--- config.mk ---
export PLATFORM = asap7
export DESIGN_NAME = outfifo_sync
export DESIGN_NICKNAME = d
export VERILOG_FILES = /design/src/rtl/outfifo_pkg.sv /design/src/rtl/outfifo_sync_ram.sv /design/src/rtl/outfifo_sync.sv
export SDC_FILE = /design/constraint.sdc
export NUM_CORES = 1
export LEC_CHECK = 0
export BUFFER_PORTS_ARGS = -buffer_cell BUFx2_ASAP7_75t_R
export CELL_PAD_IN_SITES_DETAIL_PLACEMENT = 1
export CELL_PAD_IN_SITES_GLOBAL_PLACEMENT = 1
export CORE_MARGIN = 1
export CORE_UTILIZATION = 50
export CORNER = BC
export CTS_BUF_LIST = BUFx4_ASAP7_75t_R
export DETAILED_ROUTE_END_ITERATION = 6
export PLACE_DENSITY_LB_ADDON = 0.1
export SYNTH_ARGS = -nofsm -noshare
export SYNTH_HDL_FRONTEND = slang
export SYNTH_SLANG_ARGS = --single-unit
--- constraint.sdc ---
# times in ps, capacitances in fF
create_clock -name i_clk -period 390 [get_ports i_clk]
set_clock_uncertainty 15 [all_clocks]
set_input_delay 39 -clock i_clk [delete_from_list [all_inputs] [get_ports i_clk]]
set_output_delay 39 -clock i_clk [all_outputs]
set_load 2 [all_outputs]
--- src/rtl/outfifo_pkg.sv ---
// Shared definitions for the outfifo_sync processor-to-external byte FIFO.
package outfifo_pkg;

    localparam int unsigned DEFAULT_DEPTH      = 16;
    localparam int unsigned DEFAULT_DATA_WIDTH = 8;

    // Occupancy counter must hold 0..depth inclusive.
    function automatic int unsigned calc_cw(input int unsigned depth);
        return $clog2(depth) + 1;
    endfunction

    typedef logic [calc_cw(DEFAULT_DEPTH)-1:0] count_t;

endpackage

--- src/rtl/outfifo_sync_ram.sv ---
// Register-file RAM for outfifo_sync: synchronous write, combinational read, no reset.
module outfifo_sync_ram #(
    parameter int unsigned ENTRIES    = 15,
    parameter int unsigned DATA_WIDTH = 8,
    parameter int unsigned AW         = 4
) (
    input  logic                  i_clk,
    input  logic                  i_we,
    input  logic [AW-1:0]         i_waddr,
    input  logic [DATA_WIDTH-1:0] i_wdata,
    input  logic [AW-1:0]         i_raddr,
    output logic [DATA_WIDTH-1:0] o_rdata
);

    logic [DATA_WIDTH-1:0] mem [ENTRIES];

    always_ff @(posedge i_clk) begin
        if (i_we) begin
            mem[i_waddr] <= i_wdata;
        end
    end

    assign o_rdata = mem[i_raddr];

endmodule

--- src/rtl/outfifo_sync.sv ---
// Processor-to-external FWFT byte FIFO: output register plus (DEPTH-1)-entry RAM.
// Optional sticky overflow flag enabled by defining OUTFIFO_SYNC_OVERFLOW_EN.
module outfifo_sync
    import outfifo_pkg::*;
#(
    parameter int unsigned  DEPTH      = DEFAULT_DEPTH,
    parameter int unsigned  DATA_WIDTH = DEFAULT_DATA_WIDTH,
    localparam int unsigned CW         = calc_cw(DEPTH)
) (
    input  logic                  i_clk,
    input  logic                  i_rst_n,
    input  logic [DATA_WIDTH-1:0] i_outport,
    input  logic                  i_outport_wr,
    output logic                  o_full,
    output logic [CW-1:0]         o_count,
    output logic [DATA_WIDTH-1:0] o_data,
    output logic                  o_data_empty,
`ifdef OUTFIFO_SYNC_OVERFLOW_EN
    input  logic                  i_overflow_clr,
    output logic                  o_overflow,
`endif
    input  logic                  i_data_rd
);

    localparam int unsigned RAM_DEPTH = DEPTH - 1;
    localparam int unsigned PW        = $clog2(RAM_DEPTH);

    logic [CW-1:0]         count_q, count_d;
    logic                  full_q, empty_q;
    logic [DATA_WIDTH-1:0] data_q, data_d;
    logic [PW-1:0]         wr_ptr_q, wr_ptr_d;
    logic [PW-1:0]         rd_ptr_q, rd_ptr_d;
    logic [DATA_WIDTH-1:0] ram_rdata;

    logic wr_acc, rd_acc;
    logic wr_to_out, wr_to_ram, ram_pop;

    // RAM depth is not a power of two, so wrap with an explicit compare.
    function automatic logic [PW-1:0] ptr_inc(input logic [PW-1:0] ptr);
        return (ptr == PW'(RAM_DEPTH - 1)) ? '0 : ptr + PW'(1);
    endfunction

    always_comb begin
        wr_acc    = i_outport_wr & ~full_q;
        rd_acc    = i_data_rd & ~empty_q;
        // Bypass the RAM when the output register is (or is about to be) free.
        wr_to_out = wr_acc & (empty_q | ((count_q == CW'(1)) & rd_acc));
        wr_to_ram = wr_acc & ~wr_to_out;
        ram_pop   = rd_acc & (count_q > CW'(1));

        count_d = count_q;
        if (wr_acc && !rd_acc) begin
            count_d = count_q + CW'(1);
        end else if (rd_acc && !wr_acc) begin
            count_d = count_q - CW'(1);
        end

        wr_ptr_d = wr_to_ram ? ptr_inc(wr_ptr_q) : wr_ptr_q;
        rd_ptr_d = ram_pop ? ptr_inc(rd_ptr_q) : rd_ptr_q;

        data_d = data_q;
        if (ram_pop) begin
            data_d = ram_rdata;
        end else if (wr_to_out) begin
            data_d = i_outport;
        end
    end

    always_ff @(posedge i_clk or negedge i_rst_n) begin
        if (!i_rst_n) begin
            count_q  <= '0;
            full_q   <= 1'b0;
            empty_q  <= 1'b1;
            data_q   <= '0;
            wr_ptr_q <= '0;
            rd_ptr_q <= '0;
        end else begin
            count_q  <= count_d;
            full_q   <= (count_d == CW'(DEPTH));
            empty_q  <= (count_d == '0);
            data_q   <= data_d;
            wr_ptr_q <= wr_ptr_d;
            rd_ptr_q <= rd_ptr_d;
        end
    end

    outfifo_sync_ram #(
        .ENTRIES    (RAM_DEPTH),
        .DATA_WIDTH (DATA_WIDTH),
        .AW         (PW)
    ) u_ram (
        .i_clk   (i_clk),
        .i_we    (wr_to_ram),
        .i_waddr (wr_ptr_q),
        .i_wdata (i_outport),
        .i_raddr (rd_ptr_q),
        .o_rdata (ram_rdata)
    );

`ifdef OUTFIFO_SYNC_OVERFLOW_EN
    logic overflow_q, overflow_d;

    always_comb begin
        overflow_d = overflow_q;
        if (i_overflow_clr) begin
            overflow_d = 1'b0;
        end
        if (i_outport_wr && full_q) begin
            overflow_d = 1'b1;
        end
    end

    always_ff @(posedge i_clk or negedge i_rst_n) begin
        if (!i_rst_n) begin
            overflow_q <= 1'b0;
        end else begin
            overflow_q <= overflow_d;
        end
    end

    assign o_overflow = overflow_q;
`endif

    assign o_full       = full_q;
    assign o_count      = count_q;
    assign o_data       = data_q;
    assign o_data_empty = empty_q;

endmodule

==> impl_metrics.yaml, run 1 <==
synth:
  synthCells: 765
  synth_compound_area_share_pct: 21.91
  yosys_warnings: 1
  synth_area_per_cell_um2: 0.1344
  synthXorXnorAreaFrac_pct: 0.9360
  yosys.area_share.simple_pct: 25.09
  synth-adder-area-share_pct: 0
  synth-main-ff-cell: "DFFHQNx1"
  yosys.cell_types.count: 38
  synth_seq_cells: 143
  synth_comb_area_leader: "simple AND/OR/NAND/NOR gates"
  synthArstFlopShare_pct: 16.08
  synth.cell_area_um2: 102.8
  seq_area_frac_synth_pct: 42.52
setup_path:
  endpoint_kind: "flop"
  cp.required_ps: 418
  crit_arrival_ps: 298
  start_kind: "flop"
  worst-setup-path-type: "reg -> reg"
  critPathMaxFanout: 56
route:
  drcViolationCount: 0
  via_per_inst: 7.566
  drt-m2-wl_um: 903
  drtIter0Drc: 146
  antenna_left: 0
  m4WireLength_um: 142
  via_count: 6787
  dr.pass1.iters: 3
  wl_m3_um: 1060
  wl_per_cell_um: 2.384
  wl_um: 2138
placement:
  gp_congestion: 0.5584
  numPortBuffers: 26
  dp_hpwl_um: 1432
floorplan:
  core_area_um2: 200.9
  io_pins: 27
  start_util_pct: 51.17
  die-area_um2: 267.0
  num_rows: 52
  die_h_um: 16.34
  fp.dieW_um: 16.34
clocking:
  cts_resized: 0
  path_clk_slew_ps: 20
  cts_made_buffers: 17
  clk_latency_ps: 56
  tritoncts: "done"
  cts_sinks: 143
  h-tree-depth: 4
  cts_root_buf: "BUFx4"
  clockBufferDepth: 2
run:
  cap_violations: 0
sta:
  worst_pin_slew_ps: 162.0
  final.period_utilization_pct: 69.25
  max_slew_margin_pct: 49.38
  min_period_ps: 270.1
  fmax_mhz: 3703
  setup_viol: 0
  rsz0062_at_grt: "false"
  hold_viol: 0
  final.setup.tns_ps: 0
  drv_slew: 0
power:
  powerDensity_nw_per_um2: 28040
  p_leak_nw: 61.01
  total_power_mw: 2.942
  ir_drop_mv: 6.484
grt:
  grt_max_degree: 57
  grt_pass1_wl_um: 3340
  grt_pass1_vias: 6411
  gr-total-overflow: 0
  grt_usage_pct: 10.01
outcome:
  status: "finished clean"
final_layout:
  syn_to_final_growth_pct: 2.028
  final_cell_mix: "NAND2x1 (133), DFFHQNx1 (120), OA21x2 (81), AO21x1 (74), INVx1 (52)"
  layout_commonest_cell: "NAND2x1"
  diodes: 0
  fin_nets: 792
  fillers: 1349
  drive_gt1_share_pct: 28.12
min_path:
  hold_class: "in -> reg"
## critical path, cell delays in order (launching register included)
cell and delay, ps:
DFFASRHQNx1 51, BUFx3 40, NAND2x1 24, OA211x2 23, OR3x1 17, AND4x1 24, OA222x2 25
## final timing paths
kind	startpoint	endpoint	slack [ps]	cells after the start
min in group asynchronous	i_rst_n	o_data_empty	5	5
worst max-delay path	rd_ptr_q[0]	o_data[4]	120	6
worst max register to register	rd_ptr_q[0]	o_data[4]	120	6
max in group asynchronous	i_rst_n	o_data[5]	314	5
worst min register to register	u_ram.mem[12][6]	u_ram.mem[12][6]	30	2
worst min-delay path	i_outport[2]	u_ram.mem[12][2]	2	2
## area by class of cell
class | count | area (µm²) | area share (%)
Multi-Input combinational cell | 507 | 49.28 | 46.98
Sequential cell | 143 | 43.71 | 41.67
Tap cell | 104 | 3.033 | 2.891
Timing Repair Buffer | 36 | 2.654 | 2.530
Inverter | 52 | 2.377 | 2.266
Clock buffer | 19 | 1.939 | 1.849
Tie cell | 23 | 1.006 | 0.9591
Clock inverter | 13 | 0.8894 | 0.8479
## state kept, by name (all words and copies together) (netlist names)
signal / flops
wr_ptr_q: 4
u_ram.mem: 120
o_full: 1
o_data: 8
rd_ptr_q: 4
o_count: 5
o_data_empty: 1
## metrics by stage
step	cells	instance area, µm²	hold slack [ps]	util (%)	setup WS [ps]
after floorplan	787	103.8	-1.792	-	172.3
after detailed placement	857	101.5	29.85	50.51	132.1
after CTS	896	104.8	0.2477	52.17	129.2
final	897	104.9	1.594	52.21	119.9
after global placement	857	101.5	29.50	50.51	133.6
after global routing	897	104.9	0.05166	52.21	120.1
## where the power goes
| part | leakage, nW | internal, mW | switching, mW |
|---|---|---|---|
| Sequential | 20.0 | 1.03 | 0.245 |
| Combinational | 39.0 | 0.715 | 0.612 |
| Clock | 2.02 | 0.130 | 0.207 |
| Total | 61.0 | 1.88 | 1.06 |
## cell usage after synthesis (2+ instances only)
cell,number,area [µm²]
OA21x2,81,8.267
AND3x1,13,1.137
BUFx4f,3,0.3499
NOR2x1,47,4.112
OR5x1,2,0.2333
BUFx6f,13,1.895
OAI21x1,12,1.400
XNOR2x2,6,0.9623
AO21x1,74,6.474
OR3x2,2,0.2041
BUFx12f,8,2.100
DFFASRHQNx1,23,8.719
AO21x2,2,0.2041
BUFx2,19,1.385
AND4x1,12,1.225
BUFx3,19,1.662
OAI22x1,8,1.166
AOI21x1,3,0.3499
OR3x1,31,2.712
DFFHQNx1,120,34.99
INVx2,2,0.1166
OA211x2,19,2.216
OR2x2,9,0.7873
AO32x1,9,1.050
AND2x2,22,1.925
INVx1,49,2.143
OR4x1,6,0.6124
NAND2x2,2,0.2916
NAND2x1,133,11.63
OA222x2,8,1.400
## repair_timing
item,CTS,global route
hold buffers,7,1
hold endpoints to repair,35,1
setup buffers,0,0
## kinds of logic (layout without fill, tap and decap cells)
kind of cell | after synthesis | count (layout)
and+or+nand+nor | 285 | 285
xor gates and xnor gates | 6 | 6
DFF | 143 | 143
AOI/OAI and AO/OA | 216 | 216
buffers and inverters | 114 | 120
other | 1 | 23
## metal layers
metal  part of all wire [%]  vias to the layer above  GRT usage (%)
M1                        -                     2579              -
M2                       42                     3857          24.10
M3                       50                      310          20.31
M4                      6.6                       41          2.327
M5                      1.5                        0          1.862
M6                        0                        0              0
M7                        0                        -              0
(Power assumes the default switching activity.)
==> inputs of run 2 (changes only) <==
==> constraint.sdc (replaced) <==
# times in ps, capacitances in fF
create_clock -name i_clk -period 256 [get_ports i_clk]
set_clock_uncertainty 15 [all_clocks]
set_input_delay 25.6 -clock i_clk [delete_from_list [all_inputs] [get_ports i_clk]]
set_output_delay 25.6 -clock i_clk [all_outputs]
set_load 2 [all_outputs]
==> impl_metrics.yaml, run 2 (synthesis gave the netlist of run 1 again) <==
outcome:
  status: "finished clean"
floorplan:
  io_pins: 27
  core_area_um2: 200.9
  fp.dieW_um: 16.34
  die_h_um: 16.34
  die-area_um2: 267.0
  num_rows: 52
  start_util_pct: 51.17
setup_path:
  max_stage_delay_ps: 69
  cp.buffers_inverters: 0
  endpoint_kind: "flop"
  cp.required_ps: 282
  cp_top_family: "simple AND/OR/NAND/NOR gates"
  worst-setup-path-type: "reg -> reg"
  start_kind: "flop"
  critPathMaxFanout: 9
  crit_slowest_cell: "DFFASRHQNx1"
  crit_arrival_ps: 264
  cp_cell_sequence: "NAND2x1 -> OR2x2 -> OAI21x1 -> NAND2x1 -> OA222x2"
  crit_top_cell: "NAND2x1"
grt:
  gr-total-overflow: 0
  grt_pass1_wl_um: 3331
  grt_pass1_vias: 6414
  grt_usage_pct: 9.864
  grt_max_degree: 50
clocking:
  clockBufferDepth: 2
  cts_setup_buffers: 0
  tritoncts: "done"
  cts_sinks: 143
  clk_latency_ps: 56
  path_clk_slew_ps: 22
  cts_resized: 0
  h-tree-depth: 4
  cts_made_buffers: 17
  cts_root_buf: "BUFx4"
final_layout:
  diodes: 0
  stdcell_area_um2: 108.6
  stdcell_count: 931
  fin_nets: 826
  largest-register: "u_ram.mem"
  multi_input_area_um2: 49.28
  ff_latch_area_um2: 43.71
  final_cell_mix: "NAND2x1 (133), DFFHQNx1 (120), OA21x2 (81), AO21x1 (74), INVx1 (49)"
  drive_gt1_share_pct: 31.44
  fillers: 1387
  syn_to_final_growth_pct: 5.658
  layout_commonest_cell: "NAND2x1"
  largest_register_ffs: 120
route:
  dr.pass1.iters: 4
  wl_um: 2122
  drcViolationCount: 0
  antenna_left: 0
  drtIter0Drc: 140
  via_per_inst: 7.310
  wl_per_cell_um: 2.279
  via_count: 6806
placement:
  dp_hpwl_um: 1434
  dpl_cell_area_um2: 103.4
  numPortBuffers: 26
  dp_cells: 877
  gp_congestion: 0.5694
  pre_cts_ws_ps: 24.87
power:
  total_power_mw: 4.570
  p_sw_share_pct: 36.60
  powerDensity_nw_per_um2: 42070
  p_switching_mw: 1.673
  internal_power_mw: 2.897
  p_seq_share_pct: 41.9
  ir_drop_mv: 8.770
  p_leak_nw: 64.42
  power_frac_comb_pct: 45.7
  pwr-share-clk_pct: 12.4
sta:
  worst_pin_slew_ps: 95.81
  finalWorstSetupSlack_ps: 18.15
  fmax_mhz: 4204
  final.period_utilization_pct: 92.91
  final.setup.tns_ps: 0
  hold_viol: 0
  setup_viol: 0
  min_period_ps: 237.8
  rsz0062_at_grt: "false"
  drv_slew: 0
  max_slew_margin_pct: 70.06
run:
  cap_violations: 0
min_path:
  hold_class: "in -> reg"
==> run 2: cell type report <==
cell class | count | share of cell area (%)
Multi-Input combinational cell | 507 | 45.37
Sequential cell | 143 | 40.24
Timing Repair Buffer | 70 | 5.154
Tap cell | 104 | 2.792
Inverter | 52 | 2.188
Clock buffer | 18 | 1.691
Clock inverter | 14 | 1.638
Tie cell | 23 | 0.9262
==> run 2: per-layer routing <==
layer / vias to the layer above / wire [µm] / global-route usage [%]
M5: 0 / 33 / 2.046
M2: 3845 / 928 / 24.85
M7: - / 0 / 0
M1: 2647 / - / -
M3: 281 / 1028 / 19.37
M6: 0 / 0 / 0
M4: 33 / 131 / 1.719
==> run 2: timing repair <==
action / CTS / global route
hold endpoints to repair: 145 / 2
hold buffers: 21 / 1
setup endpoints to repair: 0 / 0
==> run 2: worst paths after layout <==
check / start / end / slack (ps) / cells past startpoint
setup reg to reg: o_data_empty / o_data[6] / 18 / 5
hold / removal: i_outport[5] / u_ram.mem[11][5] / 0.5 / 3
max in group asynchronous: i_rst_n / o_data_empty / 173 / 5
min in group asynchronous: i_rst_n / wr_ptr_q[3] / 8 / 5
hold reg to reg: u_ram.mem[0][3] / u_ram.mem[0][3] / 30 / 2
setup / recovery: o_data_empty / o_data[6] / 18 / 5
==> run 2: worst reg2reg max path, stage by stage, from the launching register on <==
cell and delay, ps:
DFFASRHQNx1 69, NAND2x1 29, OR2x2 24, OAI21x1 22, NAND2x1 36, OA222x2 29
==> run 2: power groups by stage <==
stage | Combinational, mW | Sequential (mW) | Clock (mW)
2_1_floorplan | 1.95 | 1.88 | 0
3_3_place_gp | 2.05 | 1.94 | 0
3_5_place_dp | 2.07 | 1.95 | 0
4_1_cts | 2.09 | 1.92 | 0.571
5_1_grt | 2.18 | 1.94 | 0.594
6_report | 2.09 | 1.91 | 0.566
==> run 2: per-stage QoR <==
stage,utilization [%],hold slack [ps]
finish,54.06,0.5360
global route,54.06,0.4132
CTS,54.03,0.3213
detailed placement,51.47,24.58
global placement,51.47,23.04
floorplan,-,-15.19
==> inputs of run 3 (changes only) <==
--- a/config.mk
+++ b/config.mk
@@ -13,7 +13,8 @@
 export CORNER = BC
 export CTS_BUF_LIST = BUFx4_ASAP7_75t_R
 export DETAILED_ROUTE_END_ITERATION = 6
-export PLACE_DENSITY_LB_ADDON = 0.1
+export HOLD_SLACK_MARGIN = 8.0
+export PLACE_DENSITY = 0.89
 export SYNTH_ARGS = -nofsm -noshare
 export SYNTH_HDL_FRONTEND = slang
 export SYNTH_SLANG_ARGS = --single-unit
==> impl_metrics.yaml, run 3 (synthesis gave the netlist of run 1 again) <==
power:
  pwr-share-clk_pct: 11.1
  powerDensity_nw_per_um2: 41850
  ir_drop_mv: 10.71
  p_switching_mw: 1.661
  p_sw_share_pct: 36.38
  internal_power_mw: 2.904
  p_seq_share_pct: 42.3
  p_leak_nw: 65.03
  power_frac_comb_pct: 46.6
setup_path:
  worst-setup-path-type: "reg -> reg"
  cp.buffers_inverters: 1
  cp.depth: 5
  crit_arrival_ps: 293
  crit_top_cell: "OA211x2"
  endpoint_kind: "flop"
  cp_cell_sequence: "BUFx24 -> OA211x2 -> OR3x1 -> OA211x2 -> OA222x2"
  critPathMaxFanout: 77
  max_stage_delay_ps: 54
  cp_top_family: "compound AO/OA/AOI/OAI gates"
  crit_slowest_cell: "DFFASRHQNx1"
  reg2reg_depth: 5
  cp.required_ps: 294
  start_kind: "flop"
route:
  drcViolationCount: 0
  via_per_inst: 7.481
  dr.pass1.iters: 4
  via_count: 7070
  drtIter0Drc: 179
  wl_um: 2258
  wl_per_cell_um: 2.389
  wl_m3_um: 1166
  antenna_left: 0
  m4WireLength_um: 219
  drt-m2-wl_um: 829
clocking:
  path_clk_slew_ps: 18
  cts_setup_buffers: 0
  tritoncts: "done"
  h-tree-depth: 4
  clockBufferDepth: 2
  cts_resized: 0
  cts_root_buf: "BUFx4"
  clk_latency_ps: 57
  cts_made_buffers: 17
  cts_sinks: 143
sta:
  worst_pin_slew_ps: 122.5
  drv_slew: 0
  hold-worst-slack_ps: 11.56
  rsz0062_at_grt: "false"
  min_period_ps: 254.8
  final.period_utilization_pct: 99.53
  fmax_mhz: 3925
  final.setup.tns_ps: 0
  setup_viol: 0
  max_slew_margin_pct: 61.72
  hold_viol: 0
floorplan:
  die_h_um: 16.34
  die-area_um2: 267.0
  num_rows: 52
  io_pins: 27
  start_util_pct: 51.17
  fp.dieW_um: 16.34
  core_area_um2: 200.9
placement:
  dp_cells: 877
  dp_hpwl_um: 1445
  gp_congestion: 0.5520
  numPortBuffers: 26
grt:
  gr-total-overflow: 0
  grt_pass1_wl_um: 3499
  grt_usage_pct: 10.50
  grt_max_degree: 78
  grt_pass1_vias: 6710
final_layout:
  diodes: 0
  post-route-util_pct: 54.30
  ff_latch_area_um2: 43.71
  syn_to_final_growth_pct: 6.126
  largest-register: "u_ram.mem"
  final_cell_mix: "NAND2x1 (133), DFFHQNx1 (120), OA21x2 (81), AO21x1 (74), BUFx2 (62)"
  fin_nets: 840
  fillers: 1392
  drive_gt1_share_pct: 32.46
  multi_input_area_um2: 49.28
  largest_register_ffs: 120
  stdcell_count: 945
  layout_commonest_cell: "NAND2x1"
min_path:
  hold-path-cell-count: 4
  hold_class: "in -> reg"
outcome:
  status: "finished clean"
run:
  cap_violations: 0
## run 3: cell count changes in the layout (fill, tap and decap cells not counted), sizes merged
cell,change
BUF,+14
CKINVDC,-2
INV,+2
## run 3: path summary, 6_finish.rpt
path                                  start          endpoint  slack, ps
max                             rd_ptr_q[0]         o_data[1]          1
min                            i_outport[7]  u_ram.mem[10][7]         12
max reg2reg                     rd_ptr_q[0]         o_data[1]          1
min reg2reg                u_ram.mem[12][3]  u_ram.mem[12][3]         30
max in group asynchronous           i_rst_n      o_data_empty        165
min in group asynchronous           i_rst_n        o_count[4]         16
## run 3: metrics by stage
step                total power, mW  instance area, µm²  setup WS [ps]
floorplan                     3.830               103.8          38.29
global placement              3.998               103.7          32.08
detailed placement            4.044               103.7          23.97
CTS                           4.548               109.1          18.37
global route                  4.691               109.1          2.814
finish                        4.566               109.1          1.209
## run 3: routing by layer
layer	vias to the layer above	track usage (%)	part of all wire [%]
M7	-	0	0
M6	0	0	0
M5	0	2.477	1.9
M4	42	2.386	9.7
M3	428	22.17	52
M2	3925	23.80	37
M1	2675	-	-
## run 3: final cells by class
class / count / area share [%]
multi-input combinational: 507 / 45.17
inverter: 52 / 2.178
tie: 23 / 0.9221
sequential: 143 / 40.06
tap: 104 / 2.780
clock inverter: 14 / 0.8686
clock buffer: 18 / 1.684
timing repair buffer: 84 / 6.334
## run 3: power by group through the flow
stage / clock, mW / sequential (mW) / combinational (mW)
6_report: 0.507 / 1.93 / 2.13
5_1_grt: 0.533 / 1.95 / 2.21
4_1_cts: 0.506 / 1.93 / 2.11
3_5_place_dp: 0 / 1.96 / 2.09
3_3_place_gp: 0 / 1.95 / 2.05
2_1_floorplan: 0 / 1.88 / 1.95
## run 3: worst min-delay path: stages
cell	delay [ps]
BUFx2	10
BUFx2	12
BUFx2	26
OA21x2	22
## run 3: repair_timing
item                                   in CTS  in global routing
endpoints found under the hold margin     149                  0
setup endpoints to repair                   0                  0
hold buffers                               36                  0
